==> src/rtl/vec_mac_sequencer_pkg.sv <==
// Shared definitions for the dot-product issue path: FSM encodings,
// multiplier pipeline depth and default widths shared with the accumulator.
package vec_mac_sequencer_pkg;

  localparam int ELEM_W_DEF    = 12;
  localparam int WORD_SIZE_DEF = 24;
  localparam int LEN_W_DEF     = 8;
  localparam int MUL_LAT       = 2;

  typedef logic [2:0] state_t;

  localparam logic [2:0] ST_IDLE  = 3'd0;
  localparam logic [2:0] ST_CLEAR = 3'd1;
  localparam logic [2:0] ST_RUN   = 3'd2;
  localparam logic [2:0] ST_DRAIN = 3'd3;
  localparam logic [2:0] ST_DONE  = 3'd4;

endpackage

==> src/rtl/vec_mac_sequencer_if.sv <==
// Control, operand-stream and accumulator-side signals of the MAC sequencer.
interface vec_mac_sequencer_if
  import vec_mac_sequencer_pkg::*;
#(
  parameter int ELEM_W    = ELEM_W_DEF,
  parameter int WORD_SIZE = WORD_SIZE_DEF,
  parameter int LEN_W     = LEN_W_DEF
);

  logic                 start;
  logic [LEN_W-1:0]     vec_len;
  logic [ELEM_W-1:0]    a_data;
  logic [ELEM_W-1:0]    b_data;
  logic                 elem_valid;
  logic                 elem_ready;
  logic [WORD_SIZE-1:0] prod_out;
  logic                 acc_load;
  logic                 acc_clr;
  logic                 busy;
  logic                 done;

  modport master (
    output start, vec_len, a_data, b_data, elem_valid,
    input  elem_ready, prod_out, acc_load, acc_clr, busy, done
  );

  modport slave (
    input  start, vec_len, a_data, b_data, elem_valid,
    output elem_ready, prod_out, acc_load, acc_clr, busy, done
  );

endinterface

==> src/rtl/vec_mac_sequencer_mul_pipe2.sv <==
// mul_pipe2: two-stage registered unsigned multiplier with valid pass-through.
module vec_mac_sequencer_mul_pipe2 #(
  parameter int ELEM_W    = 12,
  parameter int WORD_SIZE = 24
) (
  input  logic                 clk,
  input  logic                 rst,
  input  logic                 in_valid,
  input  logic [ELEM_W-1:0]    a,
  input  logic [ELEM_W-1:0]    b,
  output logic                 out_valid,
  output logic [WORD_SIZE-1:0] prod
);

  localparam int PROD_W = 2 * ELEM_W;

  logic [ELEM_W-1:0]    a_q;
  logic [ELEM_W-1:0]    b_q;
  logic                 v1;
  logic [PROD_W-1:0]    full;
  logic [WORD_SIZE-1:0] word;

  assign full = {{ELEM_W{1'b0}}, a_q} * {{ELEM_W{1'b0}}, b_q};

  // Fit the full product to the accumulator word: zero-extend or keep low bits.
  generate
    if (WORD_SIZE > PROD_W) begin : g_ext
      assign word = {{(WORD_SIZE - PROD_W){1'b0}}, full};
    end else if (WORD_SIZE == PROD_W) begin : g_eq
      assign word = full;
    end else begin : g_trunc
      assign word = full[WORD_SIZE-1:0];
    end
  endgenerate

  always_ff @(posedge clk or posedge rst) begin
    if (rst) begin
      a_q       <= '0;
      b_q       <= '0;
      v1        <= 1'b0;
      out_valid <= 1'b0;
      prod      <= '0;
    end else begin
      v1 <= in_valid;
      if (in_valid) begin
        a_q <= a;
        b_q <= b;
      end
      out_valid <= v1;
      if (v1) prod <= word;
    end
  end

endmodule

==> src/rtl/vec_mac_sequencer.sv <==
// Issue stage of the dot-product path: frames a vector op with clear/done
// strokes and feeds operand pairs through the 2-stage multiplier.
//
//   state | meaning
//   IDLE  | waiting for start; vec_len latched on start
//   CLEAR | one-cycle accumulator clear
//   RUN   | accepting pairs until len have been taken
//   DRAIN | no acceptance; waiting for the last product to load
//   DONE  | one-cycle done pulse, sum is final
module vec_mac_sequencer
  import vec_mac_sequencer_pkg::*;
#(
  parameter int ELEM_W    = ELEM_W_DEF,
  parameter int WORD_SIZE = WORD_SIZE_DEF,
  parameter int LEN_W     = LEN_W_DEF
) (
  input logic                clk,
  input logic                rst,
  vec_mac_sequencer_if.slave bus
);

  localparam int             DW         = $clog2(MUL_LAT + 1);
  localparam logic [DW-1:0]  DRAIN_INIT = DW'(MUL_LAT - 1);

  state_t           state;
  state_t           state_nxt;
  logic [LEN_W-1:0] len_q;
  logic [LEN_W-1:0] remain;
  logic [DW-1:0]    drain_cnt;
  logic             accept;

  // Remaining-element down-counter: no wrap even at the maximum length.
  assign bus.elem_ready = (state == ST_RUN) && (remain != '0);
  assign accept         = bus.elem_valid && bus.elem_ready;
  assign bus.acc_clr    = (state == ST_CLEAR);
  assign bus.busy       = (state != ST_IDLE);
  assign bus.done       = (state == ST_DONE);

  always_comb begin
    state_nxt = state;
    case (state)
      ST_IDLE:  if (bus.start) state_nxt = ST_CLEAR;
      ST_CLEAR: state_nxt = (len_q == '0) ? ST_DONE : ST_RUN;
      ST_RUN:   if (accept && (remain == LEN_W'(1))) state_nxt = ST_DRAIN;
      ST_DRAIN: if (drain_cnt == '0) state_nxt = ST_DONE;
      ST_DONE:  state_nxt = ST_IDLE;
      default:  state_nxt = ST_IDLE;
    endcase
  end

  always_ff @(posedge clk or posedge rst) begin
    if (rst) begin
      state     <= ST_IDLE;
      len_q     <= '0;
      remain    <= '0;
      drain_cnt <= '0;
    end else begin
      state <= state_nxt;
      if ((state == ST_IDLE) && bus.start) len_q <= bus.vec_len;
      if (state == ST_CLEAR) remain <= len_q;
      else if (accept) remain <= remain - LEN_W'(1);
      // Last pair needs MUL_LAT cycles in DRAIN before its load has completed.
      if ((state == ST_RUN) && (state_nxt == ST_DRAIN)) drain_cnt <= DRAIN_INIT;
      else if (drain_cnt != '0) drain_cnt <= drain_cnt - DW'(1);
    end
  end

  vec_mac_sequencer_mul_pipe2 #(
    .ELEM_W    (ELEM_W),
    .WORD_SIZE (WORD_SIZE)
  ) u_mul_pipe2 (
    .clk       (clk),
    .rst       (rst),
    .in_valid  (accept),
    .a         (bus.a_data),
    .b         (bus.b_data),
    .out_valid (bus.acc_load),
    .prod      (bus.prod_out)
  );

endmodule

==> src/flat_wrapper.sv <==
// flat-port wrapper written by rule: the top's interface ports become plain ports
module vec_mac_sequencer_flat import vec_mac_sequencer_pkg::*;
#(
  parameter int ELEM_W    = ELEM_W_DEF,
  parameter int WORD_SIZE = WORD_SIZE_DEF,
  parameter int LEN_W     = LEN_W_DEF
)
  (clk, rst, bus_start, bus_vec_len, bus_a_data, bus_b_data, bus_elem_valid, bus_elem_ready, bus_prod_out, bus_acc_load, bus_acc_clr, bus_busy, bus_done);
  vec_mac_sequencer_if #(.ELEM_W(ELEM_W), .WORD_SIZE(WORD_SIZE), .LEN_W(LEN_W)) bus_i ();
  input logic clk;
  input logic rst;
  input wire logic [$bits(bus_i.start)-1:0] bus_start;
  input wire logic [$bits(bus_i.vec_len)-1:0] bus_vec_len;
  input wire logic [$bits(bus_i.a_data)-1:0] bus_a_data;
  input wire logic [$bits(bus_i.b_data)-1:0] bus_b_data;
  input wire logic [$bits(bus_i.elem_valid)-1:0] bus_elem_valid;
  output wire logic [$bits(bus_i.elem_ready)-1:0] bus_elem_ready;
  output wire logic [$bits(bus_i.prod_out)-1:0] bus_prod_out;
  output wire logic [$bits(bus_i.acc_load)-1:0] bus_acc_load;
  output wire logic [$bits(bus_i.acc_clr)-1:0] bus_acc_clr;
  output wire logic [$bits(bus_i.busy)-1:0] bus_busy;
  output wire logic [$bits(bus_i.done)-1:0] bus_done;
  assign bus_i.start = bus_start;
  assign bus_i.vec_len = bus_vec_len;
  assign bus_i.a_data = bus_a_data;
  assign bus_i.b_data = bus_b_data;
  assign bus_i.elem_valid = bus_elem_valid;
  assign bus_elem_ready = bus_i.elem_ready;
  assign bus_prod_out = bus_i.prod_out;
  assign bus_acc_load = bus_i.acc_load;
  assign bus_acc_clr = bus_i.acc_clr;
  assign bus_busy = bus_i.busy;
  assign bus_done = bus_i.done;
  vec_mac_sequencer #(.ELEM_W(ELEM_W), .WORD_SIZE(WORD_SIZE), .LEN_W(LEN_W)) u_core (.clk(clk), .rst(rst), .bus(bus_i));
endmodule
==> config.mk <==
export PLATFORM = ihp-sg13g2
export DESIGN_NAME = vec_mac_sequencer_flat
export DESIGN_NICKNAME = d
export VERILOG_FILES = /design/src/rtl/vec_mac_sequencer_pkg.sv /design/src/rtl/vec_mac_sequencer_if.sv /design/src/rtl/vec_mac_sequencer_mul_pipe2.sv /design/src/rtl/vec_mac_sequencer.sv /design/src/flat_wrapper.sv
export SDC_FILE = /design/constraint.sdc
export NUM_CORES = 1
export LEC_CHECK = 0
export BUFFER_PORTS_ARGS = -buffer_cell sg13g2_buf_2
export CAP_MARGIN = 20
export CORE_MARGIN = 30
export CORE_UTILIZATION = 25
export CTS_CLUSTER_DIAMETER = 150
export DETAILED_ROUTE_END_ITERATION = 8
export GPL_TIMING_DRIVEN = 0
export PLACE_DENSITY = 0.51
export SYNTH_ARGS = -nofsm -noshare
export SYNTH_HDL_FRONTEND = slang
export SYNTH_HIERARCHICAL = 1
export SYNTH_SLANG_ARGS = --single-unit
==> constraint.sdc <==
create_clock -name clk -period 5.5 [get_ports clk]
set_input_delay 0.55 -clock clk [delete_from_list [all_inputs] [get_ports clk]]
set_output_delay 0.55 -clock clk [all_outputs]
set_load 0.02 [all_outputs]
* Yosys cells after proc, flatten, opt, wreduce, memory -nomap -nowiden *
Cells that the tools add are included.

word-level totals
  RAM bits = 0
  latch bits = 0
  output and inout port bits = 29
  memories = 0
  memory bits (read-only) = 0
  register bits after elaboration = 71

cells by class
  bitwise operators = 0
  multipliers = 1
  divide/modulo/power cells = 0
  add/sub/neg operators = 2
  reduce and logical (&&, ||, !) cells = 13
  $lt $le $gt $ge = 0
  equal/unequal tests = 6
  multiplexer cells = 9
  shifts and indexed selects = 0

operator list
  kind                   number
  $mul A12 B12 Y24       1
  $mux W8                2
  $mux W3                4
  $pmux W3 S4            1
  $eq A3 B2 Y1 const B   3
  $eq A8 B1 Y1 const B   1
  $logic_not A8 Y1       1
  $reduce_bool A8 Y1     1
  $sub A8 B1 Y8 const B  1
  $reduce_bool A2 Y1     3
  $logic_and A1 B1 Y1    5
  $mux W2                2
  $eq A3 B1 Y1 const B   1
  $eq A3 B3 Y1 const B   1
  $logic_not A3 Y1       1
  $reduce_bool A3 Y1     1
  $logic_not A2 Y1       1
  $sub A2 B1 Y2 const B  1

* Depth between registers and ports, before layout *
Gate-level depths: netlist of run 1.

  depth in word-level cells = 9
  gate-level depth with buffers = 24
  mapped depth without buffers = 21

* Modules after synthesis *
The synthesis of run 1 kept the hierarchy.

modules (own cells, without submodules)
  module                       instances  sequential area each (um^2)  area an instance (um^2)  cells each
  vec_mac_sequencer_mul_pipe2  1          2449.4                       14321.9                  1207
  vec_mac_sequencer            1          1028.8                       1999.3                   116

* Least setup slack after synthesis of run 1 *
Ideal clock, no wire load.

  path kind = flip-flop to flip-flop
  start point = register u_core.u_mul_pipe2.a_q[1]
  end point = register u_core.u_mul_pipe2.prod[22]
  path buffers = 1
  data required time = 5378 ps
  setup slack = 2237 ps
  library setup time = 122 ps
  arrival = 3141 ps
  period minus slack after synthesis = 3263 ps
  stages on the path, launching flop included = 22
  cell sequence = dfrbpq_1 buf_16 nand2_2 xor2_1 xnor2_1 xor2_1 xor2_1 a221oi_1 nor4_2 xor2_1 nand2_2 a21oi_2 o21ai_1 a221oi_1 a22oi_1 nor2_2 a221oi_1 or4_1 a22oi_1 a21oi_2 xnor2_1 mux2_1

on the way
  longest elaborated chain between the ends = 1

RTL lines
  element                 RTL line                           RTL
  from (decl)             vec_mac_sequencer_mul_pipe2.sv:17  logic [ELEM_W-1:0] a_q;
  from (signal assigned)  vec_mac_sequencer_mul_pipe2.sv:38  a_q <= '0;
  from (signal assigned)  vec_mac_sequencer_mul_pipe2.sv:46  a_q <= a;
  $mul A12 B12 Y24        vec_mac_sequencer_mul_pipe2.sv:23  assign full = {{ELEM_W{1'b0}}, a_q} * {{ELEM_W{1'b0}}, b_q};
  to (signal assigned)    vec_mac_sequencer_mul_pipe2.sv:50  if (v1) prod <= word;
  to (decl)               vec_mac_sequencer_mul_pipe2.sv:12  output logic [WORD_SIZE-1:0] prod

Every way passes these cells.
A chain may end at the register's enable or synchronous reset.

* Final worst setup path of run 1 *
  start point = register u_core.u_mul_pipe2.a_q[2]
  end point = register u_core.u_mul_pipe2.prod[22]

The elaborated chain is that of the path after synthesis.

==> metrics.txt, run 1 <==
outcome finished with violations; violated checks fanout limit; measured slew at the worst slew-check pin between 0.3 and 0.4 ns; Post-Syn Instances 1323; Starting Density 0.2529; Final Util 0.2818; Post-Route WL approximately 42000 microns; RSZ-0062 raised after global routing false; pre-CTS setup slack roughly 0.94 ns; Die Span Y around 320 microns; Row Count 67; post-route setup slack around 0.96 ns; wire per inst around 28 microns; minimum clock period between 4 and 5 ns; critical path peak fanout 8; Final ANT Viol Nets 0; Syn-to-layout area delta 11.43%; Reg area roughly 3500 sq um; Compound-Gate Fraction of Synth Area 0.1623; crit start category register; Well Taps 0; fin crit share 0.8258; critical path data arrival time between 4 and 5 ns; mux cell area share after synthesis 0.04669; Post-Syn Nets around 1400; Synth Register Bits 71; # setup viols final 0; vias in the first global route between 9000 and 10000; post-CTS setup buffer count 0; Clk Latency, worst-skew pair about 0.31 ns; Die X roughly 320 microns; CTS HTree Levels 4; reg2reg end u_core/u_mul_pipe2/prod[22]$_DFFE_PP0P_; hold path start u_core/u_mul_pipe2/v1$_DFF_PP0_; CTS max path bufs 2; yosys warns 5; vias around 9200; Worst EP required ~5.7 ns; GPL Wtd Cong a little under 0.5; Final Net Count 1509; Synth Area per Inst 12.34 sq um; Synth area leaders dfrbpq_1 (21%), xnor2_1 (16%), nand2_1 (9.9%); CP Capture Type register; Rel. slew slack 0.8537; worst min-delay path category reg2reg; clk slew on worst S/H paths around 0.03 ns; CTS Root Buffer Type buf_8; clk_skew between 0.009 and 0.01 ns; simple-gate share of the synthesized area 0.2937; # DRC 0; Detailed Routing Iterations Pass 1 4; share of layout cells above drive strength 1 0.08514; DP HPWL between 30000 and 40000 microns; FF-to-FF setup slack 0.96 ns; max-fanout violation count 1; I/O Pins 65; synthesized area roughly 16000 sq um; FMAX 0.2202 GHz; cts bufs inserted 17; Final Hold Vio Count 0; sequential area share after synthesis 0.2131; hold path endpoint u_core/u_mul_pipe2/out_valid$_DFF_PP0_; post-CTS sizing 0; # Max-Cap Violations 0; core box area approximately 65000 sq um; commonest non-fill, non-tap cells in the layout nand2_1 (223), xnor2_1 (185), buf_1 (129); initial antenna violation count 0; Yosys cell types 36; Fin Setup TNS 0 ns; R2R cell count 27; worst setup path class reg2reg; proportion of netlist area held by the largest area contributor 0.2131; # diodes 0; largest net degree at the start of global routing 17; grt ovf 0; Clock Sinks 71; launching point of the worst reg2reg path u_core/u_mul_pipe2/a_q[2]$_DFFE_PP0P_; xor and xnor area share after synthesis 0.2072; Starting DRT DRC Count ~540; PortBufs 64; Hold Path Depth 0; dominant synthesized flop cell dfrbpq_1; main combinational cell family by area after synthesis simple AND/OR/NAND/NOR gates; Fillers ~4500; Final Max Tran Viols 0; CTS hold repair buffers 0; commonest non-fill, non-tap cell in the layout nand2_1; area of the multi-input gates between 10000 and 15000 sq um; first-pass GRT wire length 62680 microns; Vias/cell just over 6; Die ar. 99550 sq um; CTS tree built; Total GRT Usage 0.05552; leading area contributor after synthesis dfrbpq_1
how the worst max path moves through the flow:
stage	from	to	slack (ns)
final	u_core/u_mul_pipe2/a_q[2]$_DFFE_PP0P_	u_core/u_mul_pipe2/prod[22]$_DFFE_PP0P_	0.96
after global routing	u_core/u_mul_pipe2/a_q[2]$_DFFE_PP0P_	u_core/u_mul_pipe2/prod[22]$_DFFE_PP0P_	0.55
after CTS	u_core/u_mul_pipe2/a_q[2]$_DFFE_PP0P_	u_core/u_mul_pipe2/prod[22]$_DFFE_PP0P_	0.91
after detailed placement	u_core/u_mul_pipe2/a_q[2]$_DFFE_PP0P_	u_core/u_mul_pipe2/prod[22]$_DFFE_PP0P_	0.94
after global placement	u_core/u_mul_pipe2/a_q[1]$_DFFE_PP0P_	u_core/u_mul_pipe2/prod[22]$_DFFE_PP0P_	1.40
after floorplan	u_core/u_mul_pipe2/a_q[1]$_DFFE_PP0P_	u_core/u_mul_pipe2/prod[22]$_DFFE_PP0P_	2.24
sequential cells by signal (all words and copies together), names as in the netlist:
name	cells
u_core/u_mul_pipe2/v1	1
u_core/u_mul_pipe2/b_q	12
u_core/u_mul_pipe2/a_q	12
u_core/remain	8
u_core/u_mul_pipe2/out_valid	1
u_core/state	3
u_core/u_mul_pipe2/prod	24
u_core/len_q	8
u_core/drain_cnt	2
logic make-up after synthesis:
logic type                Yosys count
AOI/OAI and AO/OA                 267
and+or+nand+nor                   567
buffers and inverters             143
muxes                              42
DFF                                71
xor gates and xnor gates          233
per-layer routing:
metal | GRT usage | routed length [microns]
Metal4 | 0.002704 | 1624
Metal2 | 0.1295 | 21060
Metal5 | 0.0002077 | 60
Metal3 | 0.09323 | 19080
synth_stat cells (11+ instances only):
cell and count:
a221oi_1 17, nand2_1 223, nor3_1 11, a21o_1 19
buf_2 12, xnor2_1 185, and2_1 41, nor2b_1 30
buf_1 62, xor2_1 48, nor2_1 98, or2_1 32
buf_4 11, mux2_1 42, nand4_1 23, o21ai_1 122
a22oi_1 31, inv_1 47, nand2b_1 35, dfrbpq_1 71
nand3_1 26, a21oi_1 76
through the flow:
stage / cells / instance area (sq um) / hold WS (ns)
6_report: 1480 / 18190 / 0.2692
3_3_place_gp: 1387 / 16900 / 0.2759
2_1_floorplan: 1323 / 16320 / 0.1911
4_1_cts: 1480 / 18190 / 0.2883
3_5_place_dp: 1454 / 17390 / 0.2798
5_1_grt: 1480 / 18190 / 0.2869
layout make-up:
class	instances	area share
Multi-Input combinational cell	1109	0.6372
Sequential cell	71	0.1912
Timing Repair Buffer	131	0.05866
Buffer	96	0.05497
Clock buffer	17	0.04120
Inverter	47	0.01407
Clock inverter	9	0.002694
critical path: stages (launching register included):
cell and delay [ns]:
dfrbpq_1 0.20, buf_4 0.11, buf_1 0.17, buf_8 0.13, buf_1 0.21, buf_2 0.17
buf_1 0.23, inv_1 0.12, nor3_1 0.14, nor2_1 0.08, o21ai_1 0.19, xnor2_1 0.21
a21o_1 0.16, nand3b_1 0.11, a21oi_1 0.17, o21ai_1 0.12, a221oi_1 0.23, nand2b_1 0.15
o21ai_1 0.09, a221oi_1 0.20, a22oi_1 0.13, nor2_2 0.17, a221oi_1 0.12, or4_1 0.28
a22oi_1 0.20, a21oi_2 0.10, xnor2_1 0.10, mux2_1 0.12
Power of run 1 is left out: the tool's default activity adds up to more than one toggle a clock period on the data nets, which glitch-free logic cannot reach.
==> run 2: changes to the inputs <==
Settings changed: PLACE_DENSITY 0.51 to 0.52.
Clock period 5.5 ns to 4 ns, I/O delays scaled along.
==> run 2 against run 1 <==
The run still ends with fanout limit unresolved; maximum frequency grew 20%; critical path depth grew 16; sequential share of layout area shrank 1.2 points; global-route usage grew 0.14 points; die area is the same; register-to-register slack lost 0.74 ns; final cell count grew 7.4%; flip-flop and latch count is the same; count of clock-buffer cells in the layout is the same; critical path type unchanged; highest routed layer unchanged.
==> metrics.txt, run 2 (synthesis gave the netlist of run 1 again) <==
outcome finished with violations; violated checks fanout limit; Die ar. roughly 100000 sq um; Metal4 Use GR 0.003820; Critical-path top delay cell dfrbpq_2; post-route setup slack between 0.2 and 0.25 ns; Die Span Y about 320 microns; I/O Pins 65; Reg area ~3500 sq um; commonest non-fill, non-tap cells in the layout nand2_1 (220), xnor2_1 (185), buf_1 (184); Top Registers u_core/u_mul_pipe2/prod: 24 flops, u_core/u_mul_pipe2/a_q: 12 flops, u_core/u_mul_pipe2/b_q: 12 flops; CTS max path bufs 2; Starting DRT DRC Count slightly above 500; Rel. slew slack 0.8736; PortBufs between 60 and 70; worst setup path class reg2reg; cts bufs inserted 17; vias roughly 9600; Final ANT Viol Nets 0; clk slew on worst S/H paths 0.03 ns; critical path data arrival time 3.97 ns; largest net degree at the start of global routing 17; Starting Density 0.2529; area of the multi-input gates about 12000 sq um; Vias/cell roughly 6.0; pre-CTS setup slack -0.5332 ns; Metal3 Use GR 0.09463; clk_skew a little over 0.008 ns; CTS tree built; Metal2 Track Usage GR 0.1330; first-pass GRT wire length between 60000 and 70000 microns; Post-Route WL about 44000 microns; Total GRT Usage 0.05687; Clock Sinks 71; Top Family by Delay on Critical Path buffers and inverters; CTS Root Buffer Type buf_8; Non-Filler Instances 1590; initial antenna violation count 0; Final Net Count 1619; commonest non-fill, non-tap cell in the layout nand2_1; measured slew at the worst slew-check pin around 0.32 ns; Largest register FFs 24; Fillers about 4500; grt ovf 0; CTS hold repair buffers 0; core box area 64550 sq um; wire per inst roughly 28 microns; # Max-Cap Violations 0; Biggest register u_core/u_mul_pipe2/prod; Crit path buffers/inverters 36; max-fanout violation count 1; Final Max Tran Viols 0; Clk Latency, worst-skew pair between 0.3 and 0.4 ns; Critical Path Most Common Cell buf_1; Syn-to-layout area delta 19.20%; Row Count between 60 and 70; GPL Wtd Cong just under 0.5; crit start category register; fin crit share 0.9463; GRT busiest layer Metal2; # DRC 0; # setup viols final 0; critical path peak fanout 8; share of layout cells above drive strength 1 0.1258; DP HPWL 34470 microns; vias in the first global route between 9000 and 10000; Worst EP required about 4.2 ns; Well Taps 0; # diodes 0; Post-Place Cells 1456; Fin Setup TNS 0 ns; crit-path max cell delay 0.20 ns; Detailed Routing Iterations Pass 1 4; FMAX roughly 0.26 GHz; worst min-delay path category reg2reg; CP Capture Type register; minimum clock period roughly 3.8 ns; Final Hold Vio Count 0; CTS HTree Levels 4; Die X between 300 and 400 microns
run 2: cell count changes in the layout (fill, tap and decap cells not counted), moves of 2 or more:
| cell | previous run | this run |
|---|---|---|
| buf_4 | 11 | 35 |
| nand2_2 | 3 | 6 |
| nand2_1 | 223 | 220 |
| nor2_2 | 1 | 4 |
| buf_1 | 129 | 184 |
| dfrbpq_2 | 0 | 3 |
| buf_2 | 76 | 96 |
| nor2_1 | 98 | 95 |
| buf_8 | 11 | 22 |
| inv_1 | 56 | 54 |
| a21oi_1 | 76 | 70 |
| dfrbpq_1 | 71 | 68 |
| a21oi_2 | 2 | 8 |
run 2: area by class of cell:
class	instances	area share
Multi-Input combinational cell	1109	0.5991
Timing Repair Buffer	243	0.1117
Inverter	47	0.01352
Clock inverter	9	0.002518
Buffer	94	0.05558
Clock buffer	17	0.03852
Sequential cell	71	0.1791
run 2: repair_timing:
item | in CTS | in global routing
resized for setup | 13 | 92
pin swaps | 15 | 52
setup buffers | 53 | 62
setup endpoints to repair | 8 | 9
gates cloned | 0 | 0
run 2: per-stage QoR:
stage / utilization / instance area [sq um] / hold slack, ns
after floorplan: - / 16320 / 0.1911
after global placement: 0.2619 / 16900 / 0.2654
after detailed placement: 0.2696 / 17400 / 0.2607
after CTS: 0.2886 / 18630 / 0.2243
after global routing: 0.3014 / 19460 / 0.2430
final: 0.3014 / 19460 / 0.2596
run 2: path summary, 6_finish.rpt:
path | from | end | slack [ns] | depth (start not counted)
setup / recovery | u_core/u_mul_pipe2/a_q[2]$_DFFE_PP0P_ | u_core/u_mul_pipe2/prod[5]$_DFFE_PP0P_ | 0.21 | 43
hold / removal | u_core/u_mul_pipe2/v1$_DFF_PP0_ | u_core/u_mul_pipe2/out_valid$_DFF_PP0_ | 0.26 | 0
setup reg to reg | u_core/u_mul_pipe2/a_q[2]$_DFFE_PP0P_ | u_core/u_mul_pipe2/prod[5]$_DFFE_PP0P_ | 0.21 | 43
hold reg to reg | u_core/u_mul_pipe2/v1$_DFF_PP0_ | u_core/u_mul_pipe2/out_valid$_DFF_PP0_ | 0.26 | 0
max in group asynchronous | rst | u_core/u_mul_pipe2/b_q[3]$_DFFE_PP0P_ | 2.66 | 6
min in group asynchronous | rst | u_core/state[0]$_DFF_PP0_ | 0.45 | 3
run 2: per-layer routing:
metal	vias to the layer above	wire [microns]
Metal1	4984	-
Metal3	240	19590
Metal2	4366	22440
Metal4	2	1730
Metal5	-	1
Power of run 2 is left out for the same reason.
==> run 3: changes to the inputs <==
Settings changed: ABC_CLOCK_PERIOD_IN_PS from default to 4000, REMOVE_ABC_BUFFERS from default to 1.
==> run 3 against run 2 <==
The run still ends with fanout limit unresolved; final cell count is 5.4% lower; clock skew increased by 0.0065 ns; sequential share of layout area is 1.1 points higher; critical path depth fell by 16; hold slack better by 0.017 ns; routed wire length is 12% lower; design area decreased by 5.6%; non-clock buffer count is 86 lower.
==> metrics.txt, run 3 (synthesis gave the netlist of run 1 again) <==
critical path data arrival time 3.96 ns; Fin Hold WS roughly 0.28 ns; initial antenna violation count 0; hold path endpoint u_core/u_mul_pipe2/a_q[2]$_DFFE_PP0P_; Final Hold Vio Count 0; hold path start bus_a_data[2]; launching point of the worst reg2reg path u_core/u_mul_pipe2/a_q[1]$_DFFE_PP0P_; measured slew at the worst slew-check pin between 0.4 and 0.5 ns; Clock Sinks between 70 and 80; first-pass GRT wire length roughly 58000 microns; Hold Path Depth 3; critical path peak fanout 8; Total GRT Usage 0.05002; Critical-path top delay cell or4_1; Clk Latency, worst-skew pair 0.31 ns; Die X approximately 320 microns; commonest non-fill, non-tap cell in the layout nand2_1; FMAX approximately 0.27 GHz; Final Net Count 1533; Largest register FFs 24; worst setup path class reg2reg; crit-path max cell delay approximately 0.24 ns; # DRC 0; grt ovf 0; Biggest register u_core/u_mul_pipe2/prod; Starting DRT DRC Count approximately 470; PortBufs 64; Die Span Y roughly 320 microns; Post-Route WL about 38000 microns; Crit path buffers/inverters 6; CP Capture Type register; # Max-Cap Violations 0; Worst EP required 4.19 ns; crit start category register; Final Max Tran Viols 0; outcome finished with violations; Top Family by Delay on Critical Path XOR/XNOR gates; R2R cell count 27; CTS max path bufs 2; share of layout cells above drive strength 1 0.1044; Vias/cell about 6; CTS Root Buffer Type buf_8; wire per inst 25.59 microns; DP HPWL ~30000 microns; # setup viols final 0; max-fanout violation count 1; violated checks fanout limit; Row Count 67; largest net degree at the start of global routing 17; clk slew on worst S/H paths approximately 0.03 ns; Starting Density 0.2529; CTS tree built; clk_skew 0.01478 ns; Rel. slew slack 0.8170; vias ~9000; pre-CTS setup slack -0.7449 ns; Well Taps 0; Final Util 0.2845; cts bufs inserted 17; # diodes 0; reg2reg end u_core/u_mul_pipe2/prod[22]$_DFFE_PP0P_; post-route setup slack 0.2265 ns; Detailed Routing Iterations Pass 1 4; Top Registers u_core/u_mul_pipe2/prod: 24 flops, u_core/u_mul_pipe2/a_q: 12 flops, u_core/u_mul_pipe2/b_q: 12 flops; vias in the first global route roughly 9000; CTS HTree Levels 4; minimum clock period between 3 and 4 ns; GPL Wtd Cong 0.4701; I/O Pins 65; worst min-delay path category in2reg; Syn-to-layout area delta 12.53%; commonest non-fill, non-tap cells in the layout nand2_1 (220), xnor2_1 (185), buf_1 (138); Die ar. 99550 sq um; core box area ~65000 sq um; fin crit share 0.9434; Final ANT Viol Nets 0; FF-to-FF setup slack 0.23 ns
## run 3: cell types whose count changed in the layout (fill, tap and decap cells not counted), moves of 4 or more
cell,delta
dfrbpq_1,-4
buf_1,-46
dfrbpq_2,+4
buf_4,-18
buf_2,-5
buf_8,-16
## run 3: worst max path at each step
stage / startpoint / end / slack (ns) / cells past startpoint
final: u_core/u_mul_pipe2/a_q[1]$_DFFE_PP0P_ / u_core/u_mul_pipe2/prod[22]$_DFFE_PP0P_ / 0.23 / 27
after global routing: u_core/u_mul_pipe2/a_q[4]$_DFFE_PP0P_ / u_core/u_mul_pipe2/prod[22]$_DFFE_PP0P_ / -0.02 / 27
after CTS: u_core/u_mul_pipe2/b_q[4]$_DFFE_PP0P_ / u_core/u_mul_pipe2/prod[22]$_DFFE_PP0P_ / 0.002 / 27
after detailed placement: u_core/u_mul_pipe2/b_q[7]$_DFFE_PP0P_ / u_core/u_mul_pipe2/prod[22]$_DFFE_PP0P_ / -0.74 / 24
after global placement: u_core/u_mul_pipe2/a_q[2]$_DFFE_PP0P_ / u_core/u_mul_pipe2/prod[22]$_DFFE_PP0P_ / -0.46 / 20
after floorplan: u_core/u_mul_pipe2/a_q[2]$_DFFE_PP0P_ / u_core/u_mul_pipe2/prod[22]$_DFFE_PP0P_ / 0.52 / 20
## run 3: routing by layer
metal   part of all wire  GRT usage  wire (microns)
Metal5                 0          0               0
Metal4             0.031  0.0006438            1198
Metal3              0.43    0.08011           16470
Metal2              0.54     0.1236           20820
## run 3: area by class of cell
class | count | area [sq um]
Inverter | 47 | 255.8
Sequential cell | 71 | 3491
Clock inverter | 9 | 48.99
Multi-Input combinational cell | 1109 | 11630
Clock buffer | 17 | 749.3
Timing Repair Buffer | 251 | 2192
Fill cell | 4487 | 46180
## run 3: worst register-to-register path, stage by stage (launching register included)
cell	delay (ns)
dfrbpq_1	0.18
buf_4	0.12
buf_4	0.12
buf_4	0.12
nand2_2	0.07
xor2_1	0.15
xnor2_1	0.19
xor2_1	0.22
xor2_1	0.21
buf_1	0.17
and2_1	0.11
mux2_1	0.15
nor2_1	0.06
mux2_1	0.11
a21o_1	0.12
a21oi_2	0.13
o21ai_1	0.14
a221oi_1	0.16
buf_2	0.12
a22oi_1	0.09
nor2_2	0.11
a21oi_1	0.08
or4_1	0.24
a22oi_1	0.09
buf_2	0.12
a21oi_2	0.06
xnor2_1	0.10
mux2_1	0.12
## run 3: repair_timing
action | CTS | global route
endpoints found under the setup margin | 9 | 8
hold buffers | 0 | 0
gates cloned | 0 | 0
gates resized for setup | 33 | 46
pin swaps | 24 | 43
setup buffers | 31 | 51
## run 3: through the flow
step	instance area (sq um)	TNS, ns	cells
after floorplan	15320	0	1227
after global placement	15900	-1.687	1291
after detailed placement	16720	-3.937	1403
after CTS	17790	0	1455
after global routing	18370	-0.01912	1504
final	18370	0	1504
Power of run 3 is left out for the same reason.
